### src/rtl/video_timing_gen.sv
// Raster timing generator: pixel/line counters, active-area flags, line/frame/prefetch
// strobes and a sticky vblank interrupt, advanced by a divided pixel tick.
module video_timing_gen #(
    parameter int H_ACTIVE = 320,
    parameter int V_ACTIVE = 240,
    parameter int H_BLANK  = 80,
    parameter int V_BLANK  = 80,
    parameter int PIX_DIV  = 1,
    parameter int PREFETCH = 8,
    parameter int CNT_W    = 10
) (
    input  logic             clk,
    input  logic             rst,
    input  logic             en,
    input  logic             irq_ack,
    output logic [CNT_W-1:0] hcnt,
    output logic [CNT_W-1:0] vcnt,
    output logic             de,
    output logic             vblank,
    output logic             line_start,
    output logic             frame_start,
    output logic             prefetch,
    output logic             vblank_irq,
    output logic [15:0]      frame_cnt
);

    localparam int H_TOTAL = H_ACTIVE + H_BLANK;
    localparam int V_TOTAL = V_ACTIVE + V_BLANK;
    localparam int DIV_W   = (PIX_DIV > 1) ? $clog2(PIX_DIV) : 1;

    localparam logic [CNT_W-1:0] H_LAST   = CNT_W'(H_TOTAL - 1);
    localparam logic [CNT_W-1:0] V_LAST   = CNT_W'(V_TOTAL - 1);
    localparam logic [CNT_W-1:0] H_ACT    = CNT_W'(H_ACTIVE);
    localparam logic [CNT_W-1:0] V_ACT    = CNT_W'(V_ACTIVE);
    localparam logic [CNT_W-1:0] V_ACT_M1 = CNT_W'(V_ACTIVE - 1);
    localparam logic [CNT_W-1:0] H_PF     = CNT_W'(H_TOTAL - PREFETCH);
    localparam logic [DIV_W-1:0] DIV_LAST = DIV_W'(PIX_DIV - 1);

    logic [DIV_W-1:0] div;
    logic             tick;
    logic             h_wrap;
    logic [CNT_W-1:0] h_nxt;
    logic [CNT_W-1:0] v_nxt;
    logic             next_line_active;

    always_comb begin
        tick   = en && (div == DIV_LAST);
        h_wrap = (hcnt == H_LAST);
        h_nxt  = h_wrap ? '0 : hcnt + CNT_W'(1);
        v_nxt  = vcnt;
        if (h_wrap) begin
            v_nxt = (vcnt == V_LAST) ? '0 : vcnt + CNT_W'(1);
        end
        // Prefetch never lands on a wrap tick, so vcnt is still the line being drawn.
        next_line_active = (vcnt < V_ACT_M1) || (vcnt == V_LAST);
    end

    always_ff @(posedge clk) begin
        if (rst) begin
            div         <= '0;
            hcnt        <= H_LAST;
            vcnt        <= V_LAST;
            de          <= 1'b0;
            vblank      <= 1'b1;
            line_start  <= 1'b0;
            frame_start <= 1'b0;
            prefetch    <= 1'b0;
            vblank_irq  <= 1'b0;
            frame_cnt   <= '0;
        end else begin
            line_start  <= 1'b0;
            frame_start <= 1'b0;
            prefetch    <= 1'b0;
            if (en) begin
                div <= tick ? '0 : div + DIV_W'(1);
            end
            if (irq_ack) begin
                vblank_irq <= 1'b0;
            end
            if (tick) begin
                hcnt        <= h_nxt;
                vcnt        <= v_nxt;
                de          <= (h_nxt < H_ACT) && (v_nxt < V_ACT);
                vblank      <= (v_nxt >= V_ACT);
                line_start  <= (h_nxt == '0);
                frame_start <= (h_nxt == '0) && (v_nxt == '0);
                prefetch    <= (h_nxt == H_PF) && next_line_active;
                // Placed after the ack clear so a coincident set wins.
                if ((h_nxt == '0) && (v_nxt == V_ACT)) begin
                    vblank_irq <= 1'b1;
                end
                if ((h_nxt == '0) && (v_nxt == '0)) begin
                    frame_cnt <= frame_cnt + 16'd1;
                end
            end
        end
    end

endmodule
### config.mk
export PLATFORM = ihp-sg13g2
export DESIGN_NAME = video_timing_gen
export DESIGN_NICKNAME = d
export VERILOG_FILES = /design/src/rtl/video_timing_gen.sv
export SDC_FILE = /design/constraint.sdc
export NUM_CORES = 1
export LEC_CHECK = 0
export ABC_AREA = 0
export BUFFER_PORTS_ARGS = -buffer_cell sg13g2_buf_2
export CELL_PAD_IN_SITES_DETAIL_PLACEMENT = 0
export CELL_PAD_IN_SITES_GLOBAL_PLACEMENT = 1
export CORE_ASPECT_RATIO = 0.75
export CORE_MARGIN = 20
export CORE_UTILIZATION = 45
export DETAILED_ROUTE_END_ITERATION = 7
export HOLD_SLACK_MARGIN = 0.03
export PLACE_DENSITY_LB_ADDON = 0.1
export SYNTH_ARGS = -nofsm -noshare
export SYNTH_HDL_FRONTEND = slang
export SYNTH_SLANG_ARGS = --single-unit
### constraint.sdc
create_clock -name clk -period 2.1 [get_ports clk]
set_input_delay 0.105 -clock clk [delete_from_list [all_inputs] [get_ports clk]]
set_output_delay 0.105 -clock clk [all_outputs]
set_load 0.05 [all_outputs]
==> results of run 1 <==
## routing by layer
| layer | wire [um] | up-vias | share of wire, % | global-route usage, % |
|---|---|---|---|---|
| Metal1 | - | 1197 | - | - |
| Metal2 | 4460 | 987 | 50 | 13.9 |
| Metal3 | 4290 | 20 | 49 | 10.9 |
| Metal4 | 87 | 0 | 0.98 | 0 |
| Metal5 | 0 | - | 0 | 0 |
## logic make-up (layout without fill, tap and decap cells)
family          Yosys count  after routing
compound gates           49             49
xor+xnor                 13             13
buf+inv                  28             93
flops                    43             43
mux                      11             11
other cells               1             43
simple gates            141            141
## power by group through the flow
stage | Sequential (W) | Clock, W | Combinational [W]
after CTS | 0.00119 | 0.000372 | 0.000421
after global placement | 0.00120 | 0 | 0.000416
after floorplan | 0.00127 | 0 | 0.000258
final | 0.00119 | 0.000358 | 0.000423
after global routing | 0.00119 | 0.000401 | 0.000465
after detailed placement | 0.00120 | 0 | 0.000419
## through the flow
| step | area [um^2] | instances | hold slack [ns] | total power, W | utilization [%] |
|---|---|---|---|---|---|
| floorplan | 4820 | 328 | 0.163 | 0.00153 | - |
| global placement | 5220 | 378 | 0.246 | 0.00162 | 54.5 |
| detailed placement | 5220 | 378 | 0.247 | 0.00162 | 54.5 |
| CTS | 5390 | 393 | 0.0699 | 0.00198 | 56.3 |
| global route | 5390 | 393 | 0.0695 | 0.00206 | 56.3 |
| finish | 5390 | 393 | 0.0789 | 0.00197 | 56.3 |
## placed cells by master, fill, tap and decap left out
cell	Yosys	routed
buf_2	2	45
dfrbpq_1	43	43
tiehi	1	43
nor2_1	31	31
nand3_1	24	24
a21oi_1	22	22
buf_1	11	21
nand2_1	20	20
inv_1	12	17
nand4_1	14	14
a21o_1	13	13
nor2b_1	12	12
o21ai_1	12	12
mux2_1	11	11
nor3_1	9	9
xor2_1	9	9
buf_4	1	9
and2_1	7	7
nor4_1	4	4
nand2b_1	4	4
xnor2_1	4	4
and4_1	4	4
or3_1	3	3
or2_1	2	2
and3_1	2	2
nand3b_1	1	1
or3_2	1	1
nor4_2	1	1
a221oi_1	1	1
nand2b_2	1	1
nand2_2	1	1
a22oi_1	1	1
dlygate4sd3_1	0	1
## area by class of cell
type / count / area [um^2] / area share (%)
timing repair buffer: 67 / 577 / 10.7
inverter: 12 / 65.3 / 1.21
clock buffer: 9 / 131 / 2.42
multi-input combinational: 214 / 2180 / 40.3
clock inverter: 5 / 27.2 / 0.505
sequential: 43 / 2110 / 39.1
tie: 43 / 312 / 5.79
## critical path, cell delays in order (launching register included)
cell and delay, ns:
dfrbpq_1 0.25, nand3b_1 0.24, nor4_2 0.28, o21ai_1 0.10
a221oi_1 0.28, buf_1 0.21, buf_1 0.14, nand3_1 0.09
mux2_1 0.15
## how the worst max path moves through the flow
stage,to,from
after global routing,frame_cnt[2],hcnt[9]
after detailed placement,frame_cnt[8],hcnt[9]
final,frame_cnt[8],hcnt[9]
after CTS,frame_cnt[7],hcnt[9]
after floorplan,frame_cnt[6],hcnt[8]
after global placement,frame_cnt[8],hcnt[3]
==> flow_metrics.py, run 1 <==
metrics = {
    "status": {
        "status": "finished clean",
    },
    "sta": {
        "rsz0062_at_grt": "no",
        "timing_hold_violations_final": 0,
        "slew_viol_final": 0,
        "slew_headroom_pct": 87.6,
        "finalSetupViolations": 0,
        "period_minus_slack_ns": 1.84,
        "period_share_pct": 87.5,
        "worst_slew_pin_slew_ns": 0.312,
        "fin_setup_tns_ns": 0,
        "fin_worst_skew_ns": 0.00588,
        "fanout_violations": 0,
        "max_freq_mhz": 544,
        "finalWorstSetupSlack_ns": 0.262,
    },
    "power_and_ir_drop": {
        "power_frac_clock_pct": 18.2,
        "internal_power_w": 0.00145,
        "p_leak_nw": 275,
        "power_density_nw_per_um2": 365,
        "peakVddDrop_uv": 3700,
        "seqPwrFrac_pct": 60.3,
        "combPwrFrac_pct": 21.5,
        "p_sw_w": 0.000514,
        "switching_share_pct": 26.1,
    },
    "synthesis": {
        "synth_xor_area_share_pct": 4.18,
        "syn_area_per_cell_um2": 15.8,
        "netlist_instances": 286,
        "post_synth_num_cell_types": 33,
        "synth.most_common_cell": "dfrbpq_1",
        "synth_common_cells": "43 x dfrbpq_1, 31 x nor2_1, 24 x nand3_1",
        "yosysTopAreaCellShare_pct": 46.7,
        "synth.area.top_cells": "dfrbpq_1 47%, nor2_1 5.0%, nand3_1 4.8%",
        "synthMuxAreaShare_pct": 4.42,
        "synth-compound-area-share_pct": 11.1,
        "synth-seq-cells": 43,
        "yosysTopAreaCell": "dfrbpq_1",
        "ys_warn_count": 1,
        "synth_area_um2": 4510,
        "synth_comb_area_leader": "simple AND/OR/NAND/NOR gates",
        "ys.flop_type": "dfrbpq_1",
        "yosysSeqAreaShare_pct": 46.7,
        "synth-simple-area-share_pct": 28.5,
    },
    "clocking": {
        "cts_hold_buf": 1,
        "clockBufferDepth": 2,
        "cts_resized": 0,
        "cts_setup_buffers": 0,
        "cts_tree": "done",
        "cts-root-buf": "buf_4",
        "htree_num_levels": 3,
        "clk_latency_ns": 0.23,
        "cts_sinks": 43,
        "cts_buffers": 9,
        "clk_pin_slew_ns": 0.05,
    },
    "place": {
        "post-place-ws_ns": 0.286,
        "place_hpwl_um": 6870,
        "io_buffers": 45,
        "globalplace.congestion": 0.495,
    },
    "drt": {
        "first_pass_iters": 4,
        "wl_per_cell_um": 22.5,
        "routed_via_density": 5.61,
        "postRouteWirelength_um": 8840,
        "ant_nets": 0,
        "num_vias": 2204,
        "drtIter0Drc": 100,
        "drc": 0,
    },
    "floorplanning": {
        "die_area_um2": 19700,
        "core_area_um2": 9580,
        "tap_cells": 0,
        "io_pins": 46,
        "die-height_um": 127,
        "initial_utilization_pct": 47.1,
        "die_w_um": 156,
        "rows": 22,
    },
    "setup_path": {
        "startpoint_type": "flip-flop",
        "reg2reg_from": "hcnt[9]",
        "r2r_setup_slack_ns": 0.26,
        "cp_data_arrival_time_ns": 1.95,
        "cp-end-kind": "flip-flop",
        "crit_required_ns": 2.21,
        "reg2reg_to": "frame_cnt[8]",
        "critPathKind": "reg2reg",
        "ff2ff_path_depth": 8,
        "worst-path-max-fanout": 8,
    },
    "finish": {
        "final_layout_size_suffix_gt1_share_pct": 14.8,
        "top_regs": "frame_cnt x16, hcnt x10, vcnt x10",
        "syn2layout_area_growth_pct": 19.5,
        "largest_reg_flops": 16,
        "fin_nets": 394,
        "num-fill-cells": 582,
        "regMostFlops": "frame_cnt",
        "antenna_cells": 0,
    },
    "grt": {
        "overflow": 0,
        "track_usage_pct": 6.10,
        "grt_pass1_vias": 2280,
        "grt_pass1_wl_um": 13700,
        "grt_max_degree": 9,
        "antenna_found_initial": 0,
    },
    "job": {
        "maxCapViolations": 0,
    },
    "worst_hold_path": {
        "whs_path_depth": 3,
        "hold_start": "irq_ack",
        "hold_path_class": "in2reg",
        "worstHoldEndpoint": "vblank_irq",
    },
}
Power figures use the tool's default switching activity.
==> run 2: changes to the inputs <==
- clock period: 2.1 -> 1.8 ns (I/O delays scaled with it)
==> flow_metrics.py, run 2 (synthesis results as in run 1) <==
metrics = {
    "sta": {
        "worst_slew_pin_slew_ns": 0.346,
        "max_freq_mhz": 618,
        "whs_ns": 0.0696,
        "slew_headroom_pct": 86.2,
        "rsz0062_at_grt": "no",
        "slew_viol_final": 0,
        "fin_setup_tns_ns": 0,
        "timing_hold_violations_final": 0,
        "finalSetupViolations": 0,
        "period_share_pct": 89.9,
        "fin_worst_skew_ns": 0.00344,
        "period_minus_slack_ns": 1.62,
        "fanout_violations": 0,
    },
    "power_and_ir_drop": {
        "switching_share_pct": 25.9,
        "power_frac_clock_pct": 17.9,
        "totalPowerFinal_w": 0.00231,
        "combPwrFrac_pct": 22.1,
        "p_sw_w": 0.000598,
        "peakVddDrop_uv": 5450,
        "power_density_nw_per_um2": 423,
        "internal_power_w": 0.00171,
        "p_leak_nw": 278,
        "seqPwrFrac_pct": 60.0,
    },
    "grt": {
        "track_usage_pct": 6.09,
        "antenna_found_initial": 0,
        "grt_busiest_layer": "Metal2",
        "overflow": 0,
        "metal4_usage_pct": 0,
        "gr-usage-metal2_pct": 13.9,
        "grt_pass1_vias": 2308,
        "grt_max_degree": 9,
        "use_metal3_pct": 10.8,
        "grt_pass1_wl_um": 13700,
    },
    "setup_path": {
        "max_stage_delay_ns": 0.23,
        "worst-path-max-fanout": 7,
        "cp_top_family": "simple AND/OR/NAND/NOR gates",
        "cp-end-kind": "flip-flop",
        "slowest_stage": "dfrbpq_1",
        "critical_path_buf_inv_count": 2,
        "crit_required_ns": 1.91,
        "cp_data_arrival_time_ns": 1.73,
        "crit_path_cell_trace": "or3_1 > nor4_2 > o21ai_1 > a221oi_1 > buf_2 > buf_1 > nand4_1 > mux2_1",
        "startpoint_type": "flip-flop",
        "critPathKind": "reg2reg",
    },
    "drt": {
        "drtIter0Drc": 101,
        "drc": 0,
        "postRouteWirelength_um": 8630,
        "first_pass_iters": 4,
        "ant_nets": 0,
        "wl_per_cell_um": 21.6,
        "num_vias": 2190,
        "routed_via_density": 5.49,
    },
    "floorplanning": {
        "tap_cells": 0,
        "die_w_um": 156,
        "core_area_um2": 9580,
        "rows": 22,
        "io_pins": 46,
        "die-height_um": 127,
        "initial_utilization_pct": 47.1,
        "die_area_um2": 19700,
    },
    "worst_hold_path": {
        "hold_path_class": "in2reg",
    },
    "clocking": {
        "cts_sinks": 43,
        "htree_num_levels": 3,
        "clk_latency_ns": 0.23,
        "cts_buffers": 9,
        "clockBufferDepth": 2,
        "cts_tree": "done",
        "clk_pin_slew_ns": 0.05,
        "cts-root-buf": "buf_4",
    },
    "place": {
        "io_buffers": 45,
        "place_hpwl_um": 6730,
        "dpl_cell_area_um2": 5250,
        "globalplace.congestion": 0.495,
    },
    "status": {
        "status": "finished clean",
    },
    "finish": {
        "top_regs": "frame_cnt x16, hcnt x10, vcnt x10",
        "final_layout_size_suffix_gt1_share_pct": 16.0,
        "regMostFlops": "frame_cnt",
        "fin_util_pct": 57.0,
        "final_cell_mix": "48 x buf_2, 43 x tiehi, 40 x dfrbpq_1, 31 x nor2_1, 24 x nand3_1",
        "final_area_um2": 5460,
        "num-fill-cells": 546,
        "antenna_cells": 0,
        "layout_commonest_cell": "buf_2",
        "largest_reg_flops": 16,
        "fin_nets": 400,
        "syn2layout_area_growth_pct": 20.9,
    },
    "job": {
        "maxCapViolations": 0,
    },
}
## run 2: cell count changes in the layout (fill, tap and decap cells not counted), sizes merged
cell,change
buf,+5
dlygate4sd3,+1
## run 2: worst register-to-register path: cells and delay by family, from the launching register on
family                 cells  stage delay [ns]
muxes                      1             0.16
buffers and inverters      2             0.27
and+or+nand+nor            3             0.56
DFF                        1             0.23
AOI/OAI and AO/OA          2             0.28
## run 2: path summary, 6_finish.rpt
path	end	cells past startpoint	start	slack [ns]
worst max-delay path	frame_cnt[15]	8	hcnt[5]	0.18
worst min-delay path	vblank_irq	3	irq_ack	0.07
worst max register to register	frame_cnt[15]	8	hcnt[5]	0.18
worst min register to register	div	2	div	0.29
## run 2: timing repair
action	CTS	global route
hold buffers	2	0
setup buffers	0	1
resized for setup	0	5
setup endpoints to repair	0	3
hold endpoints to repair	3	0
## run 2: final cells by class
cell class              count  area (um^2)  share of cell area [%]
multi-input cells         214         2180                    39.9
flip-flops and latches     43         2110                    38.7
repair buffers             73          635                    11.6
tie cells                  43          312                    5.72
clock buffers               9          131                    2.39
inverters                  12         65.3                    1.20
clock inverters             5         27.2                   0.499
## run 2: stage by stage
step	instances	setup slack [ns]
floorplan	328	0.0520
global placement	382	0.197
detailed placement	382	0.131
CTS	398	0.108
global route	399	0.00479
finish	399	0.181
## run 2: power groups by stage
stage / Clock (W) / Combinational (W) / Sequential (W)
2_1_floorplan: 0 / 0.000301 / 0.00148
3_3_place_gp: 0 / 0.000506 / 0.00140
3_5_place_dp: 0 / 0.000504 / 0.00140
4_1_cts: 0.000426 / 0.000509 / 0.00138
5_1_grt: 0.000464 / 0.000562 / 0.00139
6_report: 0.000412 / 0.000510 / 0.00138
## run 2: layer usage
metal | up-vias | part of all wire (%) | wire length [um]
Metal5 | - | 0 | 0
Metal4 | 0 | 0.45 | 39
Metal3 | 11 | 49 | 4260
Metal2 | 976 | 50 | 4340
Metal1 | 1203 | - | -
==> run 3: changes to the inputs <==
- ABC_AREA: 0 -> 1
- CORE_UTILIZATION: 45 -> 44
==> flow_metrics.py, run 3 <==
metrics = {
    "status": {
        "status": "finished clean",
    },
    "clocking": {
        "htree_num_levels": 3,
        "cts_sinks": 43,
        "clk_pin_slew_ns": 0.04,
        "cts_tree": "done",
        "cts_buffers": 9,
        "clk_latency_ns": 0.23,
        "cts-root-buf": "buf_4",
        "clockBufferDepth": 2,
    },
    "worst_hold_path": {
        "hold_path_class": "in2reg",
        "whs_path_depth": 2,
        "worstHoldEndpoint": "frame_cnt[9]",
        "hold_start": "rst",
    },
    "drt": {
        "first_pass_iters": 4,
        "ant_nets": 0,
        "drtIter0Drc": 79,
        "postRouteWirelength_um": 9190,
        "drc": 0,
        "routed_via_density": 5.19,
        "num_vias": 2329,
        "wl_per_cell_um": 20.5,
    },
    "finish": {
        "layout_commonest_cell": "nand2_1",
        "final_layout_size_suffix_gt1_share_pct": 18.9,
        "largest_reg_flops": 16,
        "regMostFlops": "frame_cnt",
        "final_cells": 449,
        "fin_util_pct": 58.3,
        "top_regs": "frame_cnt x16, hcnt x10, vcnt x10",
        "fin_nets": 450,
        "syn2layout_area_growth_pct": 26.2,
        "final_cell_mix": "50 x nand2_1, 47 x buf_2, 43 x tiehi, 41 x inv_1, 39 x buf_1",
        "antenna_cells": 0,
    },
    "sta": {
        "timing_hold_violations_final": 0,
        "slew_viol_final": 0,
        "slew_headroom_pct": 91.4,
        "finalSetupViolations": 0,
        "fin_worst_skew_ns": 0.00924,
        "finalWorstSetupSlack_ns": 0.0926,
        "max_freq_mhz": 586,
        "fanout_violations": 0,
        "period_share_pct": 94.9,
        "period_minus_slack_ns": 1.71,
        "worst_slew_pin_slew_ns": 0.215,
    },
    "setup_path": {
        "ff2ff_path_depth": 13,
        "critical_path_buf_inv_count": 3,
        "max_stage_delay_ns": 0.21,
        "cp-end-kind": "flip-flop",
        "cp_data_arrival_time_ns": 1.81,
        "crit_required_ns": 1.90,
        "reg2reg_from": "hcnt[1]",
        "cpMostUsedCell": "nand3_1",
        "slowest_stage": "dfrbpq_2",
        "r2r_setup_slack_ns": 0.09,
        "critPathKind": "reg2reg",
        "startpoint_type": "flip-flop",
        "path_depth": 13,
        "crit_path_cell_trace": "nand3_1 > buf_4 > nor3_2 > nand3_1 > nor2_1 > nor2_1 > nand2_2 > nand3_1 > nor3_2 > buf_8 > buf_1 > nand4_1 > a21oi_1",
        "cp_top_family": "simple AND/OR/NAND/NOR gates",
        "worst-path-max-fanout": 6,
        "reg2reg_to": "frame_cnt[4]",
    },
    "floorplanning": {
        "io_pins": 46,
        "core_area_um2": 9580,
        "die-height_um": 127,
        "die_area_um2": 19800,
        "tap_cells": 0,
        "initial_utilization_pct": 46.2,
        "die_w_um": 156,
        "rows": 22,
    },
    "synthesis": {
        "synth_common_cells": "54 x nand2_1, 43 x dfrbpq_1, 36 x inv_1",
        "syn_area_per_cell_um2": 14.1,
        "synth_area_um2": 4420,
        "synth.area.top_cells": "dfrbpq_1 48%, nand2_1 8.9%, a21oi_1 6.4%",
        "ys_warn_count": 1,
        "netlist_instances": 314,
        "synth.most_common_cell": "nand2_1",
        "post_synth_num_cell_types": 28,
        "yosysSeqAreaShare_pct": 47.6,
        "ys.flop_type": "dfrbpq_1",
        "yosysTopAreaCellShare_pct": 47.6,
        "yosysTopAreaCell": "dfrbpq_1",
        "synth-seq-cells": 43,
    },
    "grt": {
        "grt_pass1_wl_um": 14700,
        "track_usage_pct": 6.52,
        "antenna_found_initial": 0,
        "overflow": 0,
        "grt_pass1_vias": 2497,
        "grt_max_degree": 9,
    },
    "place": {
        "io_buffers": 45,
        "placedCellCount": 421,
        "place_hpwl_um": 7400,
        "globalplace.congestion": 0.493,
        "post-place-ws_ns": -0.0174,
    },
    "power_and_ir_drop": {
        "power_density_nw_per_um2": 369,
        "p_leak_nw": 268,
        "totalPowerFinal_w": 0.00206,
        "peakVddDrop_uv": 3590,
    },
    "job": {
        "maxCapViolations": 0,
    },
}
run 3: cell count changes after synthesis, moves of 4 or more:
| cell | before | now |
|---|---|---|
| a21o_1 | 13 | 1 |
| a21oi_1 | 22 | 31 |
| buf_1 | 11 | 7 |
| o21ai_1 | 12 | 22 |
| nand2_1 | 20 | 54 |
| xor2_1 | 9 | 2 |
| nor2b_1 | 12 | 7 |
| and2_1 | 7 | 3 |
| inv_1 | 12 | 36 |
| mux2_1 | 11 | 0 |
run 3: logic make-up after synthesis:
kind of cell / count (synthesis) / synth area share [%]
XOR/XNOR: 6 / 1.97
buffers and inverters: 48 / 7.75
AO/OA/AOI/OAI: 55 / 11.4
flip-flops: 43 / 47.6
AND/OR/NAND/NOR: 161 / 31.1
other: 1 / 0.164
run 3: worst max-delay path by stage:
stage / start / endpoint / slack (ns)
global placement: hcnt[0] / frame_cnt[11] / 0.05
finish: hcnt[1] / frame_cnt[4] / 0.09
global route: hcnt[1] / frame_cnt[15] / -0.06
detailed placement: hcnt[0] / frame_cnt[11] / -0.02
floorplan: hcnt[0] / frame_cnt[5] / 0.02
CTS: hcnt[0] / frame_cnt[11] / 0.008
run 3: worst register-to-register path, stage delays in order, from the launching register on:
cell and delay (ns):
dfrbpq_2 0.21, nand3_1 0.09, buf_4 0.10, nor3_2 0.12, nand3_1 0.13, nor2_1 0.10
nor2_1 0.06, nand2_2 0.05, nand3_1 0.13, nor3_2 0.18, buf_8 0.12, buf_1 0.08
nand4_1 0.13, a21oi_1 0.10
run 3: area by class of cell:
type                       instances  area (um^2)
fill                             571         4000
sequential                        43         2120
clock inverter                     5         27.2
inverter                          37          207
multi-input combinational        222         2010
tie                               43          312
timing repair buffer              90          778
clock buffer                       9          131
run 3: layer usage:
layer   GRT usage [%]  vias to the layer above  wire length (um)
Metal1              -                     1294                 -
Metal3           12.2                        9              4680
Metal4              0                        0                27
Metal5              0                        -                 0
Metal2           14.1                     1026              4480
run 3: what timing repair did:
item | 4_1_cts | 5_1_grt
pin swaps | 1 | 8
setup buffers | 2 | 11
endpoints found under the hold margin | 1 | 0
gates resized for setup | 0 | 17
gates cloned | 0 | 0
hold buffers | 1 | 0
setup endpoints to repair | 11 | 20
run 3: power breakdown:
| group | switching [W] | total [W] | internal [W] |
|---|---|---|---|
| registers | 0.0000228 | 0.00133 | 0.00131 |
| logic | 0.000217 | 0.000317 | 0.0000997 |
| clock network | 0.000221 | 0.000413 | 0.000192 |
| total | 0.000461 | 0.00206 | 0.00160 |
run 3: per-stage QoR:
stage          cell area, um^2  hold WS (ns)  TNS [ns]
2_1_floorplan             4730         0.149         0
3_3_place_gp              5250         0.218         0
3_5_place_dp              5250         0.220   -0.0380
4_1_cts                   5440        0.0544         0
5_1_grt                   5580        0.0603    -0.467
6_report                  5580        0.0611         0
